[src/rtl/uart_pkg.sv]
// Shared types and constants for the UART receive path.
package uart_pkg;

   typedef enum logic [1:0] {
      IDLE  = 2'd0,
      START = 2'd1,
      DATA  = 2'd2,
      STOP  = 2'd3
   } rx_state_t;

   localparam int unsigned OVERSAMPLE = 16;
   localparam int unsigned DATA_BITS  = 8;

endpackage

[src/rtl/rx_fifo.sv]
// First-word-fall-through byte FIFO; a pop on a full FIFO frees the slot for a same-cycle push.
module rx_fifo import uart_pkg::*; #(
   parameter int unsigned DEPTH = 4,
   parameter int unsigned WIDTH = DATA_BITS
) (
   input  logic                    clk,
   input  logic                    reset,
   input  logic                    push,
   input  logic                    pop,
   input  logic [WIDTH-1:0]        wdata,
   output logic [WIDTH-1:0]        rdata,
   output logic [$clog2(DEPTH):0]  count,
   output logic                    full,
   output logic                    empty
);

   localparam int unsigned PTR_W = $clog2(DEPTH);
   localparam int unsigned CNT_W = PTR_W + 1;

   logic [WIDTH-1:0] mem [DEPTH];
   logic [PTR_W-1:0] wptr;
   logic [PTR_W-1:0] rptr;
   logic             do_push;
   logic             do_pop;

   // Status decode and accepted-operation qualification.
   always_comb begin
      empty   = (count == '0);
      full    = (count == CNT_W'(DEPTH));
      do_pop  = pop && !empty;
      do_push = push && (!full || do_pop);
      rdata   = empty ? '0 : mem[rptr];
   end

   // Storage array; the head is masked while empty so it never needs a reset.
   always_ff @(posedge clk) begin
      if (do_push) mem[wptr] <= wdata;
   end

   // Pointers and occupancy.
   always_ff @(posedge clk or negedge reset) begin
      if (!reset) begin
         wptr  <= '0;
         rptr  <= '0;
         count <= '0;
      end else begin
         if (do_push) wptr <= wptr + PTR_W'(1);
         if (do_pop)  rptr <= rptr + PTR_W'(1);
         count <= count + CNT_W'(do_push) - CNT_W'(do_pop);
      end
   end

endmodule

[src/rtl/uart_rx_fifo.sv]
// 8N1 UART receiver with 16x oversampling feeding a small FWFT FIFO, sticky flags and level IRQ.
module uart_rx_fifo import uart_pkg::*; #(
   parameter int unsigned CLK_HZ = 50_000_000,
   parameter int unsigned BAUD   = 9600,
   parameter int unsigned DEPTH  = 4
) (
   input  logic                    clk,
   input  logic                    reset,
   input  logic                    rx,
   input  logic                    rd,
   input  logic                    clr,
   output logic [DATA_BITS-1:0]    rx_data,
   output logic                    rx_valid,
   output logic [$clog2(DEPTH):0]  rx_count,
   output logic                    overrun,
   output logic                    frame_err,
   output logic                    irq
);

   localparam int unsigned DIV    = CLK_HZ / (BAUD * OVERSAMPLE);
   localparam int unsigned DIV_W  = (DIV > 1) ? $clog2(DIV) : 1;
   localparam int unsigned TICK_W = $clog2(OVERSAMPLE);
   localparam int unsigned BIT_W  = $clog2(DATA_BITS);

   rx_state_t            state, state_next;
   logic                 sync1, rxs, rxs_prev;
   logic [DIV_W-1:0]     div_cnt;
   logic [TICK_W-1:0]    tick_cnt;
   logic [BIT_W-1:0]     bit_cnt;
   logic [DATA_BITS-1:0] shreg;
   logic                 stop_wait;
   logic                 tick;
   logic                 tick_rst_c, shift_c, push_c, fe_set_c;
   logic                 fifo_full, fifo_empty;
   logic                 ovr_set;

   // Two-flop synchroniser plus one history flop for start-edge detection; idle level is 1.
   always_ff @(posedge clk or negedge reset) begin
      if (!reset) begin
         sync1    <= 1'b1;
         rxs      <= 1'b1;
         rxs_prev <= 1'b1;
      end else begin
         sync1    <= rx;
         rxs      <= sync1;
         rxs_prev <= rxs;
      end
   end

   // Oversample tick: divider only runs while a frame is in progress.
   assign tick = (state != IDLE) && (div_cnt == DIV_W'(DIV - 1));

   // FSM state register.
   always_ff @(posedge clk or negedge reset) begin
      if (!reset) state <= IDLE;
      else        state <= state_next;
   end

   // Next-state and datapath strobes.
   always_comb begin
      state_next = state;
      tick_rst_c = 1'b0;
      shift_c    = 1'b0;
      push_c     = 1'b0;
      fe_set_c   = 1'b0;
      case (state)
         IDLE: begin
            if (rxs_prev && !rxs) state_next = START;
         end
         START: begin
            if (tick && tick_cnt == TICK_W'(OVERSAMPLE / 2 - 1)) begin
               if (rxs) begin
                  state_next = IDLE;
               end else begin
                  tick_rst_c = 1'b1;
                  state_next = DATA;
               end
            end
         end
         DATA: begin
            if (tick && tick_cnt == TICK_W'(OVERSAMPLE - 1)) begin
               shift_c = 1'b1;
               if (bit_cnt == BIT_W'(DATA_BITS - 1)) state_next = STOP;
            end
         end
         STOP: begin
            if (stop_wait) begin
               if (rxs) state_next = IDLE;
            end else if (tick && tick_cnt == TICK_W'(OVERSAMPLE - 1)) begin
               if (rxs) begin
                  push_c     = 1'b1;
                  state_next = IDLE;
               end else begin
                  fe_set_c   = 1'b1;
               end
            end
         end
         default: state_next = IDLE;
      endcase
   end

   // Divider, tick/bit counters and shift register; all counters are held clear in IDLE.
   always_ff @(posedge clk or negedge reset) begin
      if (!reset) begin
         div_cnt   <= '0;
         tick_cnt  <= '0;
         bit_cnt   <= '0;
         shreg     <= '0;
         stop_wait <= 1'b0;
      end else begin
         if (state == IDLE) begin
            div_cnt  <= '0;
            tick_cnt <= '0;
            bit_cnt  <= '0;
         end else begin
            div_cnt <= tick ? '0 : div_cnt + DIV_W'(1);
            if (tick_rst_c) tick_cnt <= '0;
            else if (tick)  tick_cnt <= tick_cnt + TICK_W'(1);
            if (shift_c) begin
               shreg   <= {rxs, shreg[DATA_BITS-1:1]};
               bit_cnt <= bit_cnt + BIT_W'(1);
            end
         end
         // Bad stop bit: park in STOP until the line goes high again.
         if (state_next != STOP) stop_wait <= 1'b0;
         else if (fe_set_c)      stop_wait <= 1'b1;
      end
   end

   rx_fifo #(.DEPTH(DEPTH), .WIDTH(DATA_BITS)) u_fifo (
      .clk   (clk),
      .reset (reset),
      .push  (push_c),
      .pop   (rd),
      .wdata (shreg),
      .rdata (rx_data),
      .count (rx_count),
      .full  (fifo_full),
      .empty (fifo_empty)
   );

   // A full FIFO is never empty, so any rd in the push cycle frees a slot.
   assign ovr_set = push_c && fifo_full && !rd;

   // Sticky flags; a set in the same cycle as clr wins.
   always_ff @(posedge clk or negedge reset) begin
      if (!reset) begin
         overrun   <= 1'b0;
         frame_err <= 1'b0;
      end else begin
         overrun   <= ovr_set  | (overrun   & ~clr);
         frame_err <= fe_set_c | (frame_err & ~clr);
      end
   end

   assign rx_valid = !fifo_empty;
   assign irq      = rx_valid;

endmodule
[config.mk]
export PLATFORM = ihp-sg13g2
export DESIGN_NAME = uart_rx_fifo
export DESIGN_NICKNAME = d
export VERILOG_FILES = /design/src/rtl/uart_pkg.sv /design/src/rtl/rx_fifo.sv /design/src/rtl/uart_rx_fifo.sv
export SDC_FILE = /design/constraint.sdc
export NUM_CORES = 1
export LEC_CHECK = 0
export BUFFER_PORTS_ARGS = -buffer_cell sg13g2_buf_1
export CORE_MARGIN = 20
export CORE_UTILIZATION = 57
export CTS_CLUSTER_DIAMETER = 50
export CTS_CLUSTER_SIZE = 6
export DETAILED_ROUTE_END_ITERATION = 10
export GPL_TIMING_DRIVEN = 1
export PLACE_DENSITY = 0.79
export SYNTH_ARGS = -nofsm -noshare
export SYNTH_HDL_FRONTEND = slang
export SYNTH_SLANG_ARGS = --single-unit
export TNS_END_PERCENT = 30
[constraint.sdc]
create_clock -name clk -period 2 [get_ports clk]
set_input_delay 0.2 -clock clk [delete_from_list [all_inputs] [get_ports clk]]
set_output_delay 0.2 -clock clk [all_outputs]
set_load 0.01 [all_outputs]
==> results of run 1 <==
[worst max-delay path, delay by kind of cell, from the launching register on]
| family | cells | cell delay (ps) |
|---|---|---|
| flops | 1 | 200 |
| mux | 1 | 240 |
| simple gates | 4 | 1160 |
[logic make-up (layout without fill, tap and decap cells)]
| family | Yosys count | in the layout |
|---|---|---|
| other | 1 | 32 |
| DFF | 71 | 71 |
| muxes | 48 | 48 |
| buffers and inverters | 20 | 74 |
| xor gates and xnor gates | 17 | 17 |
| and+or+nand+nor | 96 | 96 |
| AOI/OAI and AO/OA | 16 | 16 |
[stage by stage]
| stage | utilization, % | hold WS, ps | instance area [sq um] | std cells |
|---|---|---|---|---|
| 2_1_floorplan | - | 184 | 6190 | 300 |
| 3_3_place_gp | 63.7 | 189 | 6370 | 327 |
| 3_5_place_dp | 63.7 | 191 | 6370 | 327 |
| 4_1_cts | 68.2 | 49.6 | 6820 | 354 |
| 5_1_grt | 68.2 | 58.1 | 6820 | 354 |
| 6_report | 68.2 | 62.0 | 6820 | 354 |
[power breakdown]
part           switching (uW)  internal [uW]
Combinational             141            252
Clock                     380            615
Sequential               92.5           2050
[layout by cell type, fill, tap and decap left out]
cell           count
nor4_1             2
and4_1             1
or2_2              1
dfrbpq_1          71
mux4_1             8
xnor2_1            9
or3_1              1
nor3_1             4
nor3_2             2
buf_1             37
nor4_2             2
nor2_1            19
nand4_1            5
nand2_1           17
a21o_1             1
and3_1             3
or4_1              2
mux2_1            40
nor2b_1           11
and2_1             3
or4_2              1
or2_1              4
xor2_1             8
o21ai_1            8
dlygate4sd3_1      1
a21oi_1            6
buf_4              1
nand2b_1           3
nand3_1           14
nand3b_1           1
a221oi_1           1
tiehi             32
buf_8             16
inv_1             19
[metal layers]
metal   up-vias  GRT usage [%]  part of all wire [%]
Metal5        -              0                     0
Metal3       22           10.0                    46
Metal4        0              0                  0.99
Metal2      954           15.4                    53
Metal1     1139              -                     -
[layout make-up]
| type | instances | area, sq um | area share, % |
|---|---|---|---|
| clock buffers | 17 | 392 | 5.74 |
| clock inverters | 9 | 49.0 | 0.718 |
| inverters | 10 | 54.4 | 0.798 |
| multi-input cells | 177 | 2330 | 34.2 |
| flip-flops and latches | 71 | 3480 | 51.0 |
| tie cells | 32 | 232 | 3.40 |
| repair buffers | 38 | 285 | 4.17 |
[registers in the layout (all words and copies together), names as in the netlist, 2 cells and up]
signal,count
u_fifo.mem,32
div_cnt,9
shreg,8
tick_cnt,4
bit_cnt,3
u_fifo.count,3
state,2
u_fifo.rptr,2
u_fifo.wptr,2
[path summary, 6_finish.rpt]
path / startpoint / to / slack (ps) / depth (start not counted)
max in group asynchronous: reset / shreg[1] / 1340 / 3
min in group asynchronous: reset / div_cnt[0] / 150 / 1
hold / removal: rd / u_fifo.count[2] / 60 / 2
setup reg to reg: div_cnt[7] / u_fifo.mem[1][6] / 290 / 5
setup / recovery: div_cnt[7] / u_fifo.mem[1][6] / 290 / 5
hold reg to reg: sync1 / rxs / 200 / 0
==> results.ini, run 1 <==
[timing]
timing.final.ws_setup_ps=290
period_needed_ps=1710
min_period_over_period_pct=85.5
fmax_mhz=585
setup_tns_ps=0
hold_violations=0
drv_fanout=1
slew_headroom_pct=82.9
finClkSkew_ps=1.61
rsz0062_at_grt=no
tightest_slew_ps=430
slew_violations=0
finalSetupViolations=0

[clock_tree]
cts_sinks=71
cts_post_setup_buffers_inserted=0
clkTransAtPathRegs_ps=30
cts.repair.resized=0
htree_levels=4
cts.path.max_buffers=2
insertion_delay_ps=330
cts_buffers=17
ctsHoldBuffers=1
cts_tree=done
root_buffer=buf_4

[logic_synthesis]
synthCells=269
ys_seq_elements=71
synthSimpleGateAreaFrac_pct=15.1
yosysTopAreaCell=dfrbpq_1
synth_xor_area_share_pct=4.13
yosysMostFrequentCell=dfrbpq_1
synthTopCellsByArea=dfrbpq_1, mux2_1, mux4_1, nor2_1, xnor2_1
yosysSeqAreaShare_pct=58.3
yosysWarnings=1
synth_compound_area_share_pct=2.58
synth_comb_area_leader=multiplexers
yosys-mux-area-fraction_pct=17.3
synth_cell_type_count=33
syn_area_per_cell_sq_um=22.2
syn_area_sq_um=5970
synthFlopType=dfrbpq_1
ys_top_cells_by_count=dfrbpq_1, mux2_1, nor2_1, nand2_1, nand3_1
synth_top_area_share_pct=58.3

[setup_path]
criticalPathCategory=reg -> reg
start_kind=flip-flop
slowest_delay_ps=390
cp_cell_sequence=or4_1 -> nor4_2 -> nand3_1 -> nor3_2 -> mux2_1
crit_path_end_kind=flip-flop
cp.required_ps=2210
worstPathMaxFanout=8
cpMaxStageDelayCell=nor3_2
crit_arrival_ps=1920

[grt]
grt_pass1_vias=2310
gr-total-overflow=0
grt_max_degree=17
grt_usage_pct=6.20
antenna_found_initial=0
grt_first_pass_wirelength_um=13800

[route]
drt-initial-drc-count=115
wl_um=8500
first_pass_iters=4
vias=2115
via_per_inst=5.97
post_drt_wl_per_cell_um=24.0
wl_metal3_um=3900
wl_metal2_um=4520
drc=0
metal4_length_um=84
postRouteAntennaNets=0

[job]
cap_violations=0

[placement]
pre_cts_slack_ps=313
port-buffer-count=19
finalWeightedCongestion=0.468
dp_hpwl_um=6110

[floorplan]
fp.dieArea_sq_um=20300
die_y_um=142
num_tap_cells=0
die_w_um=142
pin_count=20
num_rows=26
core_sq_um=10000
start_util_pct=59.7

[worst_hold_path]
worstHoldPathType=in -> reg

[outcome]
failed_checks=max-fanout violations
status=complete, but fails checks

[power_and_ir_drop]
power.density_nw_per_um2=517
ir_drop_v=0.00537
power_uw=3530
cellLeakagePower_uw=0.238

[cells_and_area]
final_layout_size_suffix_gt1_share_pct=6.50
diodes=0
n_fill_cell=443
fin_nets=352
areaGrowthSynthToFinish_pct=14.3

Note: power is estimated with default switching activity, not from simulation.
==> run 2, diff against run 1 <==
ABC_AREA = 1   (was not set)
CAP_MARGIN = 20   (was not set)
PLACE_DENSITY = 0.78   (was 0.79)
==> run 2 against run 1 <==
- the flow still finishes with violations (max-fanout violations)
- die area up 0.70%
- flip-flop and latch count unchanged
- synthesized area up 0.97%
- wire length up 5.6%
- largest power group unchanged
==> results.ini, run 2 <==
[timing]
hold_violations=0
rsz0062_at_grt=no
slew_violations=0
fmax_mhz=633
min_period_over_period_pct=79.0
tightest_slew_ps=320
finalSetupViolations=0
period_needed_ps=1580
slew_headroom_pct=87.2
timing.final.ws_setup_ps=420
drv_fanout=1
finClkSkew_ps=4.79
setup_tns_ps=0

[grt]
grt_max_degree=17
grt_usage_pct=6.57
global_route.peak_usage_layer=Metal2
use_metal2_pct=17.8
grt_first_pass_wirelength_um=15000
grt_use_metal3_pct=9.49
grt_pass1_vias=2575
gr-total-overflow=0
antenna_found_initial=0
metal4_usage_pct=0

[setup_path]
slowest_delay_ps=220
r2r_cells=8
cp_cell_sequence=nand3_1 -> nor2_2 -> nand3_1 -> nor3_2 -> buf_1 -> nand3_1 -> buf_1 -> o21ai_1
cp.required_ps=2200
crit_path_end_kind=flip-flop
cpMaxStageDelayCell=dfrbpq_1
crit_arrival_ps=1780
worstPathMaxFanout=8
start_kind=flip-flop
criticalPathCategory=reg -> reg
crit_path_frequent_cell=nand3_1

[placement]
pre_cts_slack_ps=434
dp_hpwl_um=6730
finalWeightedCongestion=0.484
port-buffer-count=19
place_area_sq_um=6340

[floorplan]
core_sq_um=10000
num_tap_cells=0
die_y_um=143
start_util_pct=60.0
fp.dieArea_sq_um=20400
pin_count=20
num_rows=26
die_w_um=143

[clock_tree]
cts_post_setup_buffers_inserted=0
cts.path.max_buffers=2
cts_sinks=71
cts_buffers=17
root_buffer=buf_4
cts_tree=done
htree_levels=4
insertion_delay_ps=330
clkTransAtPathRegs_ps=30

[power_and_ir_drop]
internal-power_uw=2890
switchingPower_uw=808
comb_power_share_pct=15.9
power.density_nw_per_um2=544
cellLeakagePower_uw=0.240
p_clk_share_pct=26.9
ir_drop_v=0.0142
p_seq_share_pct=57.2
power_uw=3700
swShare_pct=21.8

[job]
cap_violations=0

[logic_synthesis]
yosysMostFrequentCell=dfrbpq_1
ys_top_cells_by_count=dfrbpq_1, nand2_1, o21ai_1, inv_1, a21oi_1
synthTopCellsByArea=dfrbpq_1, o21ai_1, nand2_1, inv_1, a21oi_1
yosysSeqAreaShare_pct=57.7
synthFlopType=dfrbpq_1
synth_cell_type_count=25
yosysTopAreaCell=dfrbpq_1
yosysWarnings=1
syn_area_sq_um=6030
syn_area_per_cell_sq_um=16.4
synth_top_area_share_pct=57.7
ys_seq_elements=71
synthCells=368

[cells_and_area]
multi_input_area_sq_um=2080
regMostFlops=u_fifo.mem
n_fill_cell=476
final_common_cell=dfrbpq_1
fin_area_sq_um=6800
fin_nets=452
areaGrowthSynthToFinish_pct=12.8
seqCellArea_sq_um=3480
diodes=0
final_layout_size_suffix_gt1_share_pct=5.07
final_cell_mix=dfrbpq_1, nand2_1, o21ai_1, inv_1, buf_1
largest_reg_flops=32
final_util_pct=67.7
reg_top3=u_fifo.mem (32), div_cnt (9), shreg (8)

[route]
vias=2529
drt-initial-drc-count=133
drc=0
post_drt_wl_per_cell_um=19.8
postRouteAntennaNets=0
wl_um=8980
first_pass_iters=4
via_per_inst=5.57

[outcome]
failed_checks=max-fanout violations
status=complete, but fails checks

[worst_hold_path]
hold_depth=2
worstHoldPathType=in -> reg

## run 2: cell types whose count changed after synthesis, moves of 5 or more
cell      before  now
nand3_1       14   19
inv_1         10   42
mux2_1        40    0
nor3_1         4   11
nand2b_1       3   22
mux4_1         8    0
a21oi_1        6   23
nand2_1       17   60
o21ai_1        8   56
xor2_1         8    1
## run 2: critical path, delay by kind of cell (launching register included)
kind | cells | cell delay, ps
AO/OA/AOI/OAI | 1 | 100
buffers and inverters | 2 | 360
flip-flops | 1 | 220
AND/OR/NAND/NOR | 5 | 770
## run 2: kinds of logic (layout without fill, tap and decap cells)
group / count (synthesis) / count (layout) / synth area share (%)
other: 1 / 32 / 0.120
buffers and inverters: 58 / 113 / 7.65
AOI/OAI and AO/OA: 81 / 81 / 12.3
xor gates and xnor gates: 6 / 6 / 1.44
DFF: 71 / 71 / 57.7
and+or+nand+nor: 151 / 151 / 20.8
## run 2: per-stage QoR
| step | hold slack (ps) | std cells |
|---|---|---|
| after CTS | 10.3 | 454 |
| after global routing | 3.58 | 454 |
| after floorplan | 184 | 399 |
| after detailed placement | 184 | 427 |
| after global placement | 185 | 427 |
| final | 21.0 | 454 |
## run 2: routing by layer
layer   vias to the layer above  part of all wire, %  routed length (um)
Metal5                        -                    0                   0
Metal4                        0                 0.94                  84
Metal3                       26                   40                3640
Metal2                     1123                   59                5260
Metal1                     1380                    -                   -
## run 2: final timing paths
kind                             start  slack (ps)                to
max in group asynchronous        reset        1350        div_cnt[2]
max reg2reg                tick_cnt[0]         420  u_fifo.mem[1][4]
max                        tick_cnt[0]         420  u_fifo.mem[1][4]
min reg2reg                      sync1         190               rxs
min in group asynchronous        reset         200         stop_wait
min                                clr          20           overrun
## run 2: cell type report
class / instances / share of cell area, %
Sequential cell: 71 / 51.2
Multi-Input combinational cell: 238 / 30.6
Clock buffer: 17 / 5.76
Tie cell: 32 / 3.42
Inverter: 42 / 3.36
Timing Repair Buffer: 45 / 4.96
Clock inverter: 9 / 0.721
## run 2: power groups by stage
| stage | logic (uW) | registers, uW | clock network (uW) |
|---|---|---|---|
| 6_report | 588 | 2110 | 995 |
| 2_1_floorplan | 394 | 2120 | 0 |
| 3_3_place_gp | 571 | 2130 | 0 |
| 5_1_grt | 677 | 2120 | 1070 |
| 3_5_place_dp | 592 | 2130 | 0 |
| 4_1_cts | 599 | 2110 | 1010 |
## run 2: timing repair
item | CTS | global route
resized for setup | 0 | 0
hold buffers | 1 | 0
hold endpoints to repair | 1 | 0
==> run 3, diff against run 2 <==
clock period = 1.6 ns   (was 2 ns; I/O delays follow)
==> run 3 against run 2 <==
- highest routed layer unchanged
- utilization up 0.45 points
- clock skew about the same
- maximum frequency up 7.4%
- die area unchanged
- largest cell class unchanged
- the flow still finishes with violations (max-fanout violations)
- flip-flop and latch count unchanged
- critical path type unchanged
==> results.ini, run 3 (synthesis results as in run 2) <==
[grt]
grt_usage_pct=6.56
grt_pass1_vias=2510
grt_max_degree=17
grt_first_pass_wirelength_um=14900
antenna_found_initial=0
gr-total-overflow=0

[route]
metal4_length_um=209
wl_metal2_um=5070
first_pass_iters=4
vias=2566
drc=0
wl_metal3_um=3700
post_drt_wl_per_cell_um=19.6
wl_um=8980
postRouteAntennaNets=0
via_per_inst=5.59
drt-initial-drc-count=131

[outcome]
failed_checks=max-fanout violations
status=complete, but fails checks

[cells_and_area]
final_cell_mix=dfrbpq_1, nand2_1, o21ai_1, inv_1, buf_1
multi_input_area_sq_um=2080
final_util_pct=68.1
reg_top3=u_fifo.mem (32), div_cnt (9), shreg (8)
final_layout_size_suffix_gt1_share_pct=5.01
n_fill_cell=496
final_common_cell=dfrbpq_1
areaGrowthSynthToFinish_pct=13.5
largest_reg_flops=32
regMostFlops=u_fifo.mem
seqCellArea_sq_um=3480
fin_nets=457
finalNonFillerCells=459
diodes=0

[placement]
finalWeightedCongestion=0.484
dp_hpwl_um=6770
port-buffer-count=19
dp.cells=430

[clock_tree]
insertion_delay_ps=330
cts_tree=done
htree_levels=4
cts_sinks=71
clkTransAtPathRegs_ps=30
cts.path.max_buffers=2
cts_buffers=17
root_buffer=buf_4
cts.repair.resized=0

[setup_path]
r2r_cells=7
cp.required_ps=1800
r2r_start=tick_cnt[0]
path_buf_inv=1
cp_cell_sequence=nand3_1 -> nor2_2 -> nand3_1 -> nor3_2 -> nand3_1 -> buf_1 -> o21ai_1
r2r_slack_ps=130
endpoint=u_fifo.mem[1][4]
crit_path_frequent_cell=nand3_1
startpoint=tick_cnt[0]
timing.rr.end=u_fifo.mem[1][4]
crit_cells=7
cpMaxStageDelayCell=dfrbpq_1
crit_arrival_ps=1670
criticalPathCategory=reg -> reg
crit_path_end_kind=flip-flop
worstPathMaxFanout=8
slowest_delay_ps=220
start_kind=flip-flop
critPathTopFamily=simple AND/OR/NAND/NOR gates

[power_and_ir_drop]
cellLeakagePower_uw=0.234
internal-power_uw=3610
p_clk_share_pct=26.9
power_uw=4620
power.density_nw_per_um2=675
comb_power_share_pct=16.0
ir_drop_v=0.00765
p_seq_share_pct=57.1
switchingPower_uw=1010
swShare_pct=21.8

[floorplan]
start_util_pct=60.0
num_rows=26
pin_count=20
core_sq_um=10000
die_y_um=143
num_tap_cells=0
die_w_um=143
fp.dieArea_sq_um=20400

[timing]
drv_fanout=1
slew_headroom_pct=91.4
fmax_mhz=680
period_needed_ps=1470
slew_violations=0
finalSetupViolations=0
setup_tns_ps=0
tightest_slew_ps=215
min_period_over_period_pct=91.9
hold_violations=0
finClkSkew_ps=4.83

[job]
cap_violations=0

[worst_hold_path]
worstHoldPathType=in -> async

[run 3: power groups by stage]
stage	Combinational (uW)	Sequential (uW)	Clock, uW
floorplan	492	2650	0
global placement	722	2660	0
detailed placement	741	2670	0
CTS	750	2640	1270
global route	846	2650	1340
finish	738	2640	1240
[run 3: layout make-up]
| type | count | area share (%) |
|---|---|---|
| Multi-Input combinational cell | 238 | 30.4 |
| Timing Repair Buffer | 50 | 5.59 |
| Clock buffer | 17 | 5.73 |
| Inverter | 42 | 3.34 |
| Clock inverter | 9 | 0.716 |
| Tie cell | 32 | 3.39 |
| Sequential cell | 71 | 50.8 |
[run 3: repair_timing]
action	in CTS	in global routing
endpoints found under the hold margin	3	0
hold buffers	2	0
setup buffers	0	1
setup endpoints to repair	0	1
[run 3: metrics by stage]
step	hold WS (ps)	setup slack (ps)	cell area (sq um)
global route	24.6	-18.8	6840
detailed placement	190	148	6360
global placement	186	260	6360
floorplan	184	331	6250
CTS	31.3	138	6840
finish	37.7	129	6840
[run 3: metal layers]
metal	global-route usage [%]	vias up	share of wire, %
Metal1	-	1401	-
Metal2	17.3	1116	56
Metal3	9.82	49	41
Metal4	0	0	2.3
Metal5	0	-	0
[run 3: worst min-delay path by stage]
| stage | from | end | slack, ps | cells past startpoint |
|---|---|---|---|---|
| final | reset | sync1 | 40 | 1 |
| after global routing | reset | sync1 | 20 | 1 |
| after CTS | reset | sync1 | 30 | 1 |
| after detailed placement | sync1 | rxs | 190 | 0 |
| after global placement | sync1 | rxs | 190 | 0 |
| after floorplan | sync1 | rxs | 180 | 0 |
